**src/rtl/uart_pkg.sv**
```systemverilog
// Shared types and helpers for the UART transmit framer.
package uart_pkg;

  typedef enum logic [1:0] {
    IDLE  = 2'd0,
    START = 2'd1,
    DATA  = 2'd2,
    STOP  = 2'd3
  } tx_state_t;

  localparam logic [7:0] ASCII_CR = 8'h0D;
  localparam logic [7:0] ASCII_LF = 8'h0A;

  // Clocks per bit, rounded to nearest.
  function automatic int baud_div(input int clk_hz, input int baud);
    return (clk_hz + baud / 2) / baud;
  endfunction

endpackage

```
**src/rtl/byte_fifo.sv**
```systemverilog
// Synchronous byte FIFO with occupancy count; a pop in the same cycle frees room for a push.
module byte_fifo #(
  parameter int DEPTH = 16
) (
  input  logic                     clk,
  input  logic                     rst,
  input  logic                     i_push,
  input  logic [7:0]               i_din,
  input  logic                     i_pop,
  output logic [7:0]               o_dout,
  output logic [$clog2(DEPTH):0]   o_count,
  output logic                     o_empty,
  output logic                     o_drop
);

  localparam int AW = $clog2(DEPTH);
  localparam logic [AW:0] FULL_CNT = DEPTH[AW:0];

  logic [7:0]    r_mem [DEPTH];
  logic [AW-1:0] r_wr_ptr;
  logic [AW-1:0] r_rd_ptr;
  logic [AW:0]   r_count;
  logic          w_full;
  logic          w_do_push;
  logic          w_do_pop;

  assign o_empty   = (r_count == '0);
  assign w_full    = (r_count == FULL_CNT);
  assign w_do_pop  = i_pop && !o_empty;
  assign w_do_push = i_push && (!w_full || w_do_pop);
  assign o_drop    = i_push && !w_do_push;
  assign o_dout    = r_mem[r_rd_ptr];
  assign o_count   = r_count;

  always_ff @(posedge clk) begin
    if (w_do_push) r_mem[r_wr_ptr] <= i_din;
  end

  always_ff @(posedge clk or posedge rst) begin
    if (rst) begin
      r_wr_ptr <= '0;
      r_rd_ptr <= '0;
      r_count  <= '0;
    end else begin
      if (w_do_push) r_wr_ptr <= r_wr_ptr + 1'b1;
      if (w_do_pop)  r_rd_ptr <= r_rd_ptr + 1'b1;
      case ({w_do_push, w_do_pop})
        2'b10:   r_count <= r_count + 1'b1;
        2'b01:   r_count <= r_count - 1'b1;
        default: r_count <= r_count;
      endcase
    end
  end

endmodule

```
**src/rtl/uart_tx_framer.sv**
```systemverilog
// Buffers crossbar bytes, appends CR/LF after each burst and shifts them out 8N1.
// Handshake: a byte is taken on every cycle tx_byte_valid=1; upstream starts a burst only while uart_ready=1.
module uart_tx_framer import uart_pkg::*; #(
  parameter int CLK_HZ     = 100_000_000,
  parameter int BAUD       = 115200,
  parameter int FIFO_DEPTH = 16,
  parameter int BURST_MAX  = 8,
  parameter bit APPEND_CRLF = 1'b1
) (
  input  logic       clk,
  input  logic       rst,
  input  logic [7:0] tx_byte,
  input  logic       tx_byte_valid,
  output logic       uart_ready,
  output logic       tx_serial,
  output logic       tx_busy,
  output logic       overflow,
  output tx_state_t  dbg_state
);

  localparam int DIV  = baud_div(CLK_HZ, BAUD);
  localparam int CW   = $clog2(DIV);
  localparam int CNTW = $clog2(FIFO_DEPTH) + 1;
  localparam logic [CW-1:0]   BAUD_LAST     = CW'(DIV - 1);
  localparam logic [CNTW-1:0] READY_MAX_CNT = CNTW'(FIFO_DEPTH - BURST_MAX - 2);

  tx_state_t       r_state;
  tx_state_t       w_next_state;
  logic [CW-1:0]   r_baud;
  logic [2:0]      r_bit_idx;
  logic [7:0]      r_shift;
  logic            r_prev_valid;
  logic [1:0]      r_pending;
  logic            r_uart_ready;
  logic            r_overflow;

  logic            w_falling;
  logic [1:0]      w_pend_eff;
  logic            w_term_push;
  logic            w_push;
  logic [7:0]      w_din;
  logic            w_pop;
  logic [7:0]      w_dout;
  logic [CNTW-1:0] w_count;
  logic            w_empty;
  logic            w_drop;
  logic            w_wrap;

  // A falling edge restarts the terminator at CR, even over a still-pending LF.
  assign w_falling   = APPEND_CRLF && r_prev_valid && !tx_byte_valid;
  assign w_pend_eff  = w_falling ? 2'd2 : r_pending;
  assign w_term_push = !tx_byte_valid && (w_pend_eff != 2'd0);
  assign w_push      = tx_byte_valid || w_term_push;
  assign w_din       = tx_byte_valid ? tx_byte : ((w_pend_eff == 2'd2) ? ASCII_CR : ASCII_LF);
  assign w_wrap      = (r_baud == BAUD_LAST);

  byte_fifo #(.DEPTH(FIFO_DEPTH)) u_fifo (
    .clk     (clk),
    .rst     (rst),
    .i_push  (w_push),
    .i_din   (w_din),
    .i_pop   (w_pop),
    .o_dout  (w_dout),
    .o_count (w_count),
    .o_empty (w_empty),
    .o_drop  (w_drop)
  );

  always_ff @(posedge clk or posedge rst) begin
    if (rst) begin
      r_prev_valid <= 1'b0;
      r_pending    <= 2'd0;
      r_uart_ready <= 1'b0;
      r_overflow   <= 1'b0;
    end else begin
      r_prev_valid <= tx_byte_valid;
      r_pending    <= w_term_push ? (w_pend_eff - 2'd1) : w_pend_eff;
      r_uart_ready <= (w_count <= READY_MAX_CNT) && (r_pending == 2'd0);
      r_overflow   <= r_overflow | w_drop;
    end
  end

  always_ff @(posedge clk or posedge rst) begin
    if (rst) r_state <= IDLE;
    else     r_state <= w_next_state;
  end

  always_comb begin
    w_next_state = r_state;
    case (r_state)
      IDLE:  if (!w_empty) w_next_state = START;
      START: if (w_wrap) w_next_state = DATA;
      DATA:  if (w_wrap && (r_bit_idx == 3'd7)) w_next_state = STOP;
      STOP:  if (w_wrap) w_next_state = w_empty ? IDLE : START;
      default: w_next_state = IDLE;
    endcase
  end

  always_comb begin
    tx_serial = 1'b1;
    w_pop     = 1'b0;
    case (r_state)
      IDLE:  w_pop = !w_empty;
      START: tx_serial = 1'b0;
      DATA:  tx_serial = r_shift[0];
      STOP:  w_pop = w_wrap && !w_empty;
      default: tx_serial = 1'b1;
    endcase
    tx_busy = (r_state != IDLE) || !w_empty;
  end

  always_ff @(posedge clk or posedge rst) begin
    if (rst) begin
      r_baud    <= '0;
      r_bit_idx <= 3'd0;
      r_shift   <= 8'h00;
    end else begin
      if (r_state == IDLE || w_wrap) r_baud <= '0;
      else                           r_baud <= r_baud + 1'b1;
      if (r_state != DATA) r_bit_idx <= 3'd0;
      else if (w_wrap)     r_bit_idx <= r_bit_idx + 3'd1;
      if (w_pop)                          r_shift <= w_dout;
      else if (r_state == DATA && w_wrap) r_shift <= {1'b0, r_shift[7:1]};
    end
  end

  assign uart_ready = r_uart_ready;
  assign overflow   = r_overflow;
  assign dbg_state  = r_state;

endmodule

```
**config.mk**
```make
export PLATFORM = ihp-sg13g2
export DESIGN_NAME = uart_tx_framer
export DESIGN_NICKNAME = d
export VERILOG_FILES = /design/src/rtl/uart_pkg.sv /design/src/rtl/byte_fifo.sv /design/src/rtl/uart_tx_framer.sv
export SDC_FILE = /design/constraint.sdc
export NUM_CORES = 1
export LEC_CHECK = 0
export BUFFER_PORTS_ARGS = -buffer_cell sg13g2_buf_2
export CAP_MARGIN = 20
export CORE_ASPECT_RATIO = 0.6
export CORE_UTILIZATION = 45
export DETAILED_ROUTE_END_ITERATION = 8
export SETUP_SLACK_MARGIN = 0.05
export SYNTH_ARGS = -nofsm -noshare
export SYNTH_HDL_FRONTEND = slang
export SYNTH_HIERARCHICAL = 1
export SYNTH_SLANG_ARGS = --single-unit
```
**constraint.sdc**
```tcl
create_clock -name clk -period 2.7 [get_ports clk]
set_clock_uncertainty 0.2 [all_clocks]
set_input_delay 0.135 -clock clk [delete_from_list [all_inputs] [get_ports clk]]
set_output_delay 0.135 -clock clk [all_outputs]
set_load 0.1 [all_outputs]
```
======== After elaboration in Yosys (flattened, before gate mapping) ========
Memories as Yosys holds them, arrays and structs flattened.
Index checks and enable logic that the tools add are counted.
cells by class
  add/sub/neg operators ................... 7
  $mul .................................... 0
  divide/modulo/power cells ............... 0
  $lt $le $gt $ge ......................... 1
  equal/unequal tests ..................... 14
  shift-type cells ........................ 0
  mux-type cells .......................... 20
  bitwise logic cells ..................... 1
  reductions and logical operators ........ 26
operators with widths
  kind                     count
  $mux W8                  3
  $mux W2                  6
  $add A10 B1 Y10 const B  1
  $eq A10 B10 Y1 const B   1
  $mux W10                 1
  $ne A2 B2 Y1 const B     5
  $pmux W5 S2              1
  $reduce_bool A2 Y1       5
  $logic_and A1 B1 Y1      9
  $mux W3                  3
  $add A4 B1 Y4 const B    2
  $eq A2 B2 Y1 const B     4
  $pmux W2 S4              1
  $add A5 B1 Y5 const B    1
  $eq A5 B5 Y1 const B     1
  $le A5 B3 Y1 const B     1
  $logic_not A5 Y1         1
  $sub A5 B1 Y5 const B    1
  $eq A2 B1 Y1 const B     2
  $logic_not A1 Y1         4
  $logic_not A2 Y1         2
  $logic_or A1 B1 Y1       4
  $pmux W1 S2              2
  $reduce_and A4 Y1        1
  other kinds (5)          7
word-level totals
  register bits ........................... 41
  bits in latches ......................... 0
  memory bits (writable) .................. 128
  bits in read-only memories .............. 0
  input port bits ......................... 11
  output and inout port bits .............. 6
  word-level logic and storage cells ...... 81
  memories kept ........................... 1
memories
  memory        words  width  rd ports  clocked after Yosys merged registers in  wr ports  line             source
  u_fifo.r_mem  16     8      1         0                                        1         byte_fifo.sv:19  logic [7:0] r_mem [DEPTH];

======== Depth between registers and ports, before layout ========
Gate-level depths: netlist (run 1).
  depth in word-level cells ............... 10
  depth in mapped cells ................... 11
  gate-level depth less buffers ........... 8

======== Modules after synthesis ========
The synthesis (run 1) kept the hierarchy.
by module, submodules not included
  module          instances  cells each  area each (µm²)  seq. area each (µm²)
  byte_fifo       1          477         12174.3          6907.4
  uart_tx_framer  1          184         2953.8           1371.7

======== Worst setup path after synthesis (run 1) ========
OpenSTA, ideal clock, no wires.
  kind .................................... register to register
  from .................................... reg r_baud[1]
  to ...................................... reg u_fifo.r_count[1] (netlist: u_fifo/o_count[1])
  setup time .............................. 117 ps
  data arrival time ....................... 1668 ps
  data required time ...................... 2383 ps
  path slack .............................. 715 ps
  stages on the path, launching flop included .. 11
  path buffers ............................ 2
  clock period less this slack ............ 1985 ps
  cell sequence ........................... dfrbpq_1 -> nand4_1 -> nor4_2 -> buf_8 -> nand3_1 -> a21oi_1 -> buf_1 -> nand2b_1 -> mux2_1 -> nor3_1 -> a21o_1
between the ends
  cells in the longest elaborated chain, start to end .. 8
  elaborated cells on any way between the ends .. 10
  those cells by class .................... eq/ne: 3; mux: 2; reduce/logical: 5
RTL lines
  item                                                      line                   source
  start: declaration                                        uart_tx_framer.sv:29   logic [CW-1:0] r_baud;
  start signal: assignment                                  uart_tx_framer.sv:119  else r_baud <= r_baud + 1'b1;
  $eq A10 B10 Y1 (*)                                        uart_tx_framer.sv:55   assign w_wrap = (r_baud == BAUD_LAST);
  $logic_and A1 B1 Y1 (*)                                   uart_tx_framer.sv:106  STOP: w_pop = w_wrap && !w_empty;
  $pmux W1 S2 (*)                                           uart_tx_framer.sv:102  case (r_state)
  named net w_pop                                           uart_tx_framer.sv:42   logic w_pop;
  $logic_and A1 B1 Y1 (*)                                   byte_fifo.sv:29        assign w_do_pop = i_pop && !o_empty;
  $logic_or A1 B1 Y1                                        byte_fifo.sv:30        assign w_do_push = i_push && (!w_full || w_do_pop);
  $logic_and A1 B1 Y1                                       byte_fifo.sv:30
  $eq A2 B1 Y1 / $eq A2 B2 Y1 (equally long branches)       byte_fifo.sv:47        case ({w_do_push, w_do_pop})
  $pmux W5 S2 / $reduce_bool A2 Y1 (equally long branches)  n/a
  end signal: assignment                                    byte_fifo.sv:48        2'b10: r_count <= r_count + 1'b1;
  end signal: assignment                                    byte_fifo.sv:49        2'b01: r_count <= r_count - 1'b1;
  end signal: assignment                                    byte_fifo.sv:50        default: r_count <= r_count;
  end: declaration                                          byte_fifo.sv:22        logic [AW:0] r_count;
The timed path passes the listed nets; every way through them passes the cells marked *.
A chain may end at the register's enable or synchronous reset.

======== Worst setup path after layout (run 1) ========
  from .................................... reg r_baud[0]
  to ...................................... mem u_fifo.r_mem[8][2]
between the ends
  cells in the longest elaborated chain, start to end .. 8
RTL lines
  item                           line                   source
  $eq A10 B10 Y1                 uart_tx_framer.sv:55
  $logic_and A1 B1 Y1            uart_tx_framer.sv:106
  $pmux W1 S2                    uart_tx_framer.sv:102
  named net w_pop                uart_tx_framer.sv:42
  $logic_and A1 B1 Y1            byte_fifo.sv:29
  $logic_or A1 B1 Y1             byte_fifo.sv:30
  $logic_and A1 B1 Y1            byte_fifo.sv:30
  $mux W1                        byte_fifo.sv:36        if (w_do_push) r_mem[r_wr_ptr] <= i_din;
  $mux W1 (implied by the code)  byte_fifo.sv:36
  end: declaration               byte_fifo.sv:19
The timed path passes the listed nets, and every way through them passes these cells.

==> results of run 1 <==
## power groups by stage
| stage | Clock [uW] | Combinational (uW) | Sequential, uW |
|---|---|---|---|
| CTS | 2610 | 2680 | 5330 |
| finish | 2600 | 2690 | 5320 |
| global route | 2740 | 2890 | 5420 |
| global placement | 0 | 2590 | 5310 |
| detailed placement | 0 | 2650 | 5360 |
| floorplan | 0 | 2190 | 5150 |
## flip-flops by register name (all words and copies together) (netlist names)
name,flops
u_fifo/r_mem,128
r_baud,10
r_shift,8
u_fifo/o_count,5
u_fifo/r_rd_ptr,4
u_fifo/r_wr_ptr,4
r_bit_idx,3
dbg_state,2
r_pending,2
overflow,1
r_prev_valid,1
uart_ready,1
## critical path: cells and delay by family, from the launching register on
family                 cells  cell delay [ps]
muxes                      1              250
and+or+nand+nor            5              740
AOI/OAI and AO/OA          1              160
buffers and inverters      3              710
DFF                        1              230
## worst paths after layout
path | depth (start not counted) | slack [ps] | endpoint
max in group asynchronous | 5 | 1460 | r_shift[2]
min reg2reg | 1 | 100 | r_pending[1]
min in group asynchronous | 3 | 280 | uart_ready
max reg2reg | 10 | 290 | u_fifo/r_mem[8][2]
max | 10 | 290 | u_fifo/r_mem[8][2]
min | 5 | 50 | u_fifo/r_mem[0][0]
## cells in the mapped netlist (6+ instances only)
| library cell | number |
|---|---|
| nor2b_1 | 14 |
| a221oi_1 | 8 |
| buf_4 | 10 |
| nor3_1 | 11 |
| xnor2_1 | 11 |
| nor2_1 | 26 |
| a21oi_1 | 12 |
| and2_1 | 12 |
| dfrbpq_1 | 169 |
| nand4_1 | 9 |
| nand3b_1 | 9 |
| a22oi_1 | 9 |
| nand2b_1 | 11 |
| inv_1 | 21 |
| buf_2 | 13 |
| mux2_1 | 138 |
| mux4_1 | 33 |
| nand2_1 | 19 |
| buf_1 | 39 |
| o21ai_1 | 6 |
| xor2_1 | 8 |
| nand3_1 | 44 |
## metrics by stage
step / cell area [um2] / std cells / hold WS [ps] / power [uW] / worst slack [ps]
detailed placement: 16100 / 810 / 99.7 / 8010 / 332
global route: 17800 / 876 / 52.1 / 11100 / 128
global placement: 16100 / 810 / 91.0 / 7900 / 440
CTS: 17800 / 876 / 30.0 / 10600 / 338
finish: 17800 / 876 / 45.9 / 10600 / 289
floorplan: 16100 / 788 / -32.8 / 7340 / 715
## area by class of cell
type	count	area share
repair buffers	94	0.0457
clock buffers	49	0.0844
inverters	21	0.00641
multi-input cells	406	0.344
tie cells	128	0.0521
flip-flops and latches	169	0.464
clock inverters	9	0.00275
## per-layer routing
metal	vias up	wire, um	global-route usage
Metal1	2839	-	-
Metal2	2496	13700	0.174
Metal3	74	13800	0.142
Metal4	0	327	0
Metal5	-	0	0
## kinds of logic (layout without fill, tap and decap cells)
logic type,count (synthesis),count (layout),share of synthesized area
xor gates and xnor gates,19,19,0.0182
DFF,169,169,0.547
muxes,171,171,0.249
AOI/OAI and AO/OA,40,40,0.0291
other,1,128,0.000480
buffers and inverters,85,173,0.0468
and+or+nand+nor,176,176,0.110
## what timing repair did
| action | 4_1_cts | 5_1_grt |
|---|---|---|
| endpoints found under the hold margin | 22 | 0 |
| endpoints found under the setup margin | 0 | 0 |
| hold buffers | 8 | 0 |
==> metrics, run 1 <==
CP dominant cell by count buf_1; Routability Congestion 0.447; switching share of power 0.230; pins over their fanout limit 1; Synth Area per Inst 22.9 um2; initial cell density of the core 0.458; Fmax achieved 415 MHz; CTS Buf Count 49; die height 177 um; Req. time, crit path 2740 ps; endpoints failing setup 0; post_cts resized 0; Hold Startpoint tx_byte[0]; Clock Power Share 0.245; top-area cell type share of the netlist area 0.547; Clock Path Buffers 3; Worst Setup Path Type flip-flop to flip-flop; fillcell total 1726; die area 0.0481 mm2; routed via count 5409; Die Width 272 um; Final Max Slew Viols 0; register area 0.00828 mm2; TritonCTS Sinks 169; Root Driver buf_8; share of cells above drive strength 1 0.0856; launch point of the worst reg-to-reg path r_baud[0]; commonest non-fill, non-tap cell in the layout dfrbpq_1; Final Hold Viols 0; FP Rows 37; Mapped Area 0.0151 mm2; post-route ant nets 0; internal power 8170 uW; first-pass GRT wire length 43100 um; most frequent cells in the layout dfrbpq_1 (169), mux2_1 (138), tiehi (128), buf_1 (64), nand3_1 (44); VDD IR max 4.44 mV; Gate power share 0.253; Seq/Total Area, Yosys 0.547; aggregate global routing overflow 0; area leader, netlist dfrbpq_1; latest clock arrival within the worst-skew pair 370 ps; Worst setup SP type flip-flop; area occupied by multi-input gates 0.00613 mm2; sequential power share 0.502; DR WL/cell 31.8 um; CP startpoint r_baud[0]; port bufs 16; slew margin rel. 0.720; tap cell count 0; DR iter-0 viols 239; period utilisation layout 0.893; ANT cells 0; initial antenna violation count 0; CTS tree done; drc violations 0; Seq cells post-synth 169; Crit. End Element flip-flop; pin count of the biggest net entering global routing 17; First-pass DRT Iterations 4; CP Cell Sequence nand4_1 > nor4_2 > nand3_1 > a21oi_1 > buf_1 > nor4_2 > buf_1 > nor4_1 > buf_1 > mux2_1; outcome finished with violations; GRT Total Usage 0.0784; HP Class primary input to flip-flop; NetSw 2440 uW; Main synth FF type dfrbpq_1; slowest stage cell, crit path buf_1; Final Util 0.540; CTS H-tree depth 5; IO Pins 17; RSZ-0062 raised after global routing no; Fin Setup TNS 0 ps; violated checks fanout limit; Synth Instances 661; Yosys Warn Count 4; postcts setup bufs 0; dpl hpwl 20500 um; total leakage power 1.07 uW; WL final 27800 um; critical path arrival 2460 ps; Final min period 2410 ps; final layout net count 880; max cap viols 0; PwrDens 595 mW/mm2; post-DR vias/cell 6.17; Yosys cell types 30; CP Max Fanout 8; Synth area leaders dfrbpq_1 (55%), mux2_1 (17%), mux4_1 (8.3%), nand3_1 (2.6%), buf_1 (1.9%); core area 0.0330 mm2; Worst path max stage delay 340 ps; Layout area overhead 17.8%; Worst-Margin Slew 703 ps; Clock Pin Slew Worst Setup and Hold Paths 30 ps; vias in the first global route 5895
Note: power is estimated with default switching activity, not from simulation.
==> run 2, diff against run 1 <==
--- a/config.mk
+++ b/config.mk
@@ -8,8 +8,9 @@
 export BUFFER_PORTS_ARGS = -buffer_cell sg13g2_buf_2
 export CAP_MARGIN = 20
 export CORE_ASPECT_RATIO = 0.6
-export CORE_UTILIZATION = 45
+export CORE_UTILIZATION = 61
 export DETAILED_ROUTE_END_ITERATION = 8
+export PLACE_DENSITY = 0.81
 export SETUP_SLACK_MARGIN = 0.05
 export SYNTH_ARGS = -nofsm -noshare
 export SYNTH_HDL_FRONTEND = slang
==> run 2 against run 1 <==
  * The flow still finishes with violations (fanout limit)
  * Flip-flop and latch count stayed put
  * Sequential share of layout area shrank 0.19 points
  * Via count grew 4.1%
  * Final area grew 0.42%
  * Core utilization is 21 points higher
  * Critical path type unchanged
==> metrics, run 2 (same netlist as run 1, synthesis figures left out) <==
aggregate global routing overflow 0; FP Rows 31; drc violations 0; DR WL/cell 31.1 um; share of cells above drive strength 1 0.0862; post-DR vias/cell 6.39; HP Class primary input to flip-flop; fillcell total 865; initial cell density of the core 0.636; period utilisation layout 0.915; top flop regs u_fifo/r_mem (128), r_baud (10), r_shift (8); IO Pins 17; register area 0.00828 mm2; Tot Pwr 10600 uW; commonest non-fill, non-tap cell in the layout dfrbpq_1; most frequent cells in the layout dfrbpq_1 (169), mux2_1 (138), tiehi (128), buf_1 (67), nand3_1 (44); First-pass DRT Iterations 5; dpl cells 810; Fin Setup TNS 0 ps; switching share of power 0.230; tap cell count 0; finished layout cell area 0.0179 mm2; Top reg by flops u_fifo/r_mem; internal power 8160 uW; endpoints failing setup 0; Clock Pin Slew Worst Setup and Hold Paths 30 ps; Clock Power Share 0.246; area occupied by multi-input gates 0.00613 mm2; Final Hold Viols 0; initial antenna violation count 0; post_cts resized 0; final layout net count 886; Req. time, crit path 2740 ps; RSZ-0062 raised after global routing no; die area 0.0374 mm2; CTS tree done; Clock Path Buffers 3; WL final 27400 um; core area 0.0238 mm2; NetSw 2430 uW; TritonCTS Sinks 169; pins over their fanout limit 1; vias in the first global route 5988; Fmax achieved 405 MHz; CTS Buf Count 49; Final min period 2470 ps; latest clock arrival within the worst-skew pair 370 ps; Gate power share 0.249; Worst Setup Path Type flip-flop to flip-flop; first-pass GRT wire length 43000 um; Largest register FFs 128; Layout area overhead 18.3%; non-filler cells, final 882; routed via count 5633; dpl hpwl 19600 um; violated checks fanout limit; Final Max Slew Viols 0; CTS H-tree depth 5; outcome finished with violations; port bufs 16; Die Width 238 um; Routability Congestion 0.463; Worst setup SP type flip-flop; sequential power share 0.506; VDD IR max 8.69 mV; DR iter-0 viols 382; CP Max Fanout 8; die height 157 um; GRT Total Usage 0.0996; total leakage power 0.520 uW; Root Driver buf_8; ANT cells 0; slew margin rel. 0.740; Placed Area 0.0161 mm2; Crit. End Element flip-flop; pin count of the biggest net entering global routing 17; PwrDens 592 mW/mm2; Worst-Margin Slew 653 ps; post-route ant nets 0; critical path arrival 2510 ps; max cap viols 0; Final Util 0.752
==> run 2: what timing repair did <==
action / CTS / global route
setup buffers: 0 / 4
hold endpoints to repair: 39 / 0
setup endpoints to repair: 0 / 34
hold buffers: 10 / 0
==> run 2: final cells by class <==
class,instances,area share
Sequential cell,169,0.463
Multi-Input combinational cell,406,0.343
Clock buffer,49,0.0840
Tie cell,128,0.0519
Timing Repair Buffer,100,0.0497
Inverter,21,0.00639
Clock inverter,9,0.00274
==> run 2: critical path: stages (launching register included) <==
cell and delay, ps:
dfrbpq_1 270, inv_1 130, nand2_1 130, inv_1 150
a21oi_1 250, nand3b_1 140, buf_4 110, buf_1 140
nand3_1 560, mux2_1 260
==> run 2: path summary, 6_finish.rpt <==
path	startpoint	slack, ps	endpoint	cells after the start
max in group asynchronous	rst	1310	r_bit_idx[0]	6
min	tx_byte_valid	110	r_prev_valid	2
min reg2reg	overflow	110	overflow	1
max reg2reg	u_fifo/o_count[4]	230	u_fifo/r_mem[0][4]	9
min in group asynchronous	rst	290	u_fifo/o_count[4]	3
max	u_fifo/o_count[4]	230	u_fifo/r_mem[0][4]	9
==> run 2: layer usage <==
metal	up-vias	routed length [um]	global-route usage
Metal2	2607	13800	0.245
Metal5	-	10	0
Metal4	2	971	0.00170
Metal1	2848	-	-
Metal3	176	12600	0.162
==> run 2: per-stage QoR <==
| step | hold slack, ps | setup slack [ps] |
|---|---|---|
| 5_1_grt | 76.0 | 47.1 |
| 3_5_place_dp | 96.2 | 275 |
| 4_1_cts | 85.7 | 218 |
| 2_1_floorplan | -32.8 | 715 |
| 3_3_place_gp | 94.8 | 400 |
| 6_report | 107 | 230 |
==> run 2: power by group through the flow <==
stage | logic [uW] | clock network, uW | registers (uW)
CTS | 2620 | 2610 | 5350
global route | 2840 | 2740 | 5440
finish | 2640 | 2600 | 5360
global placement | 2500 | 0 | 5300
floorplan | 2190 | 0 | 5150
detailed placement | 2570 | 0 | 5360
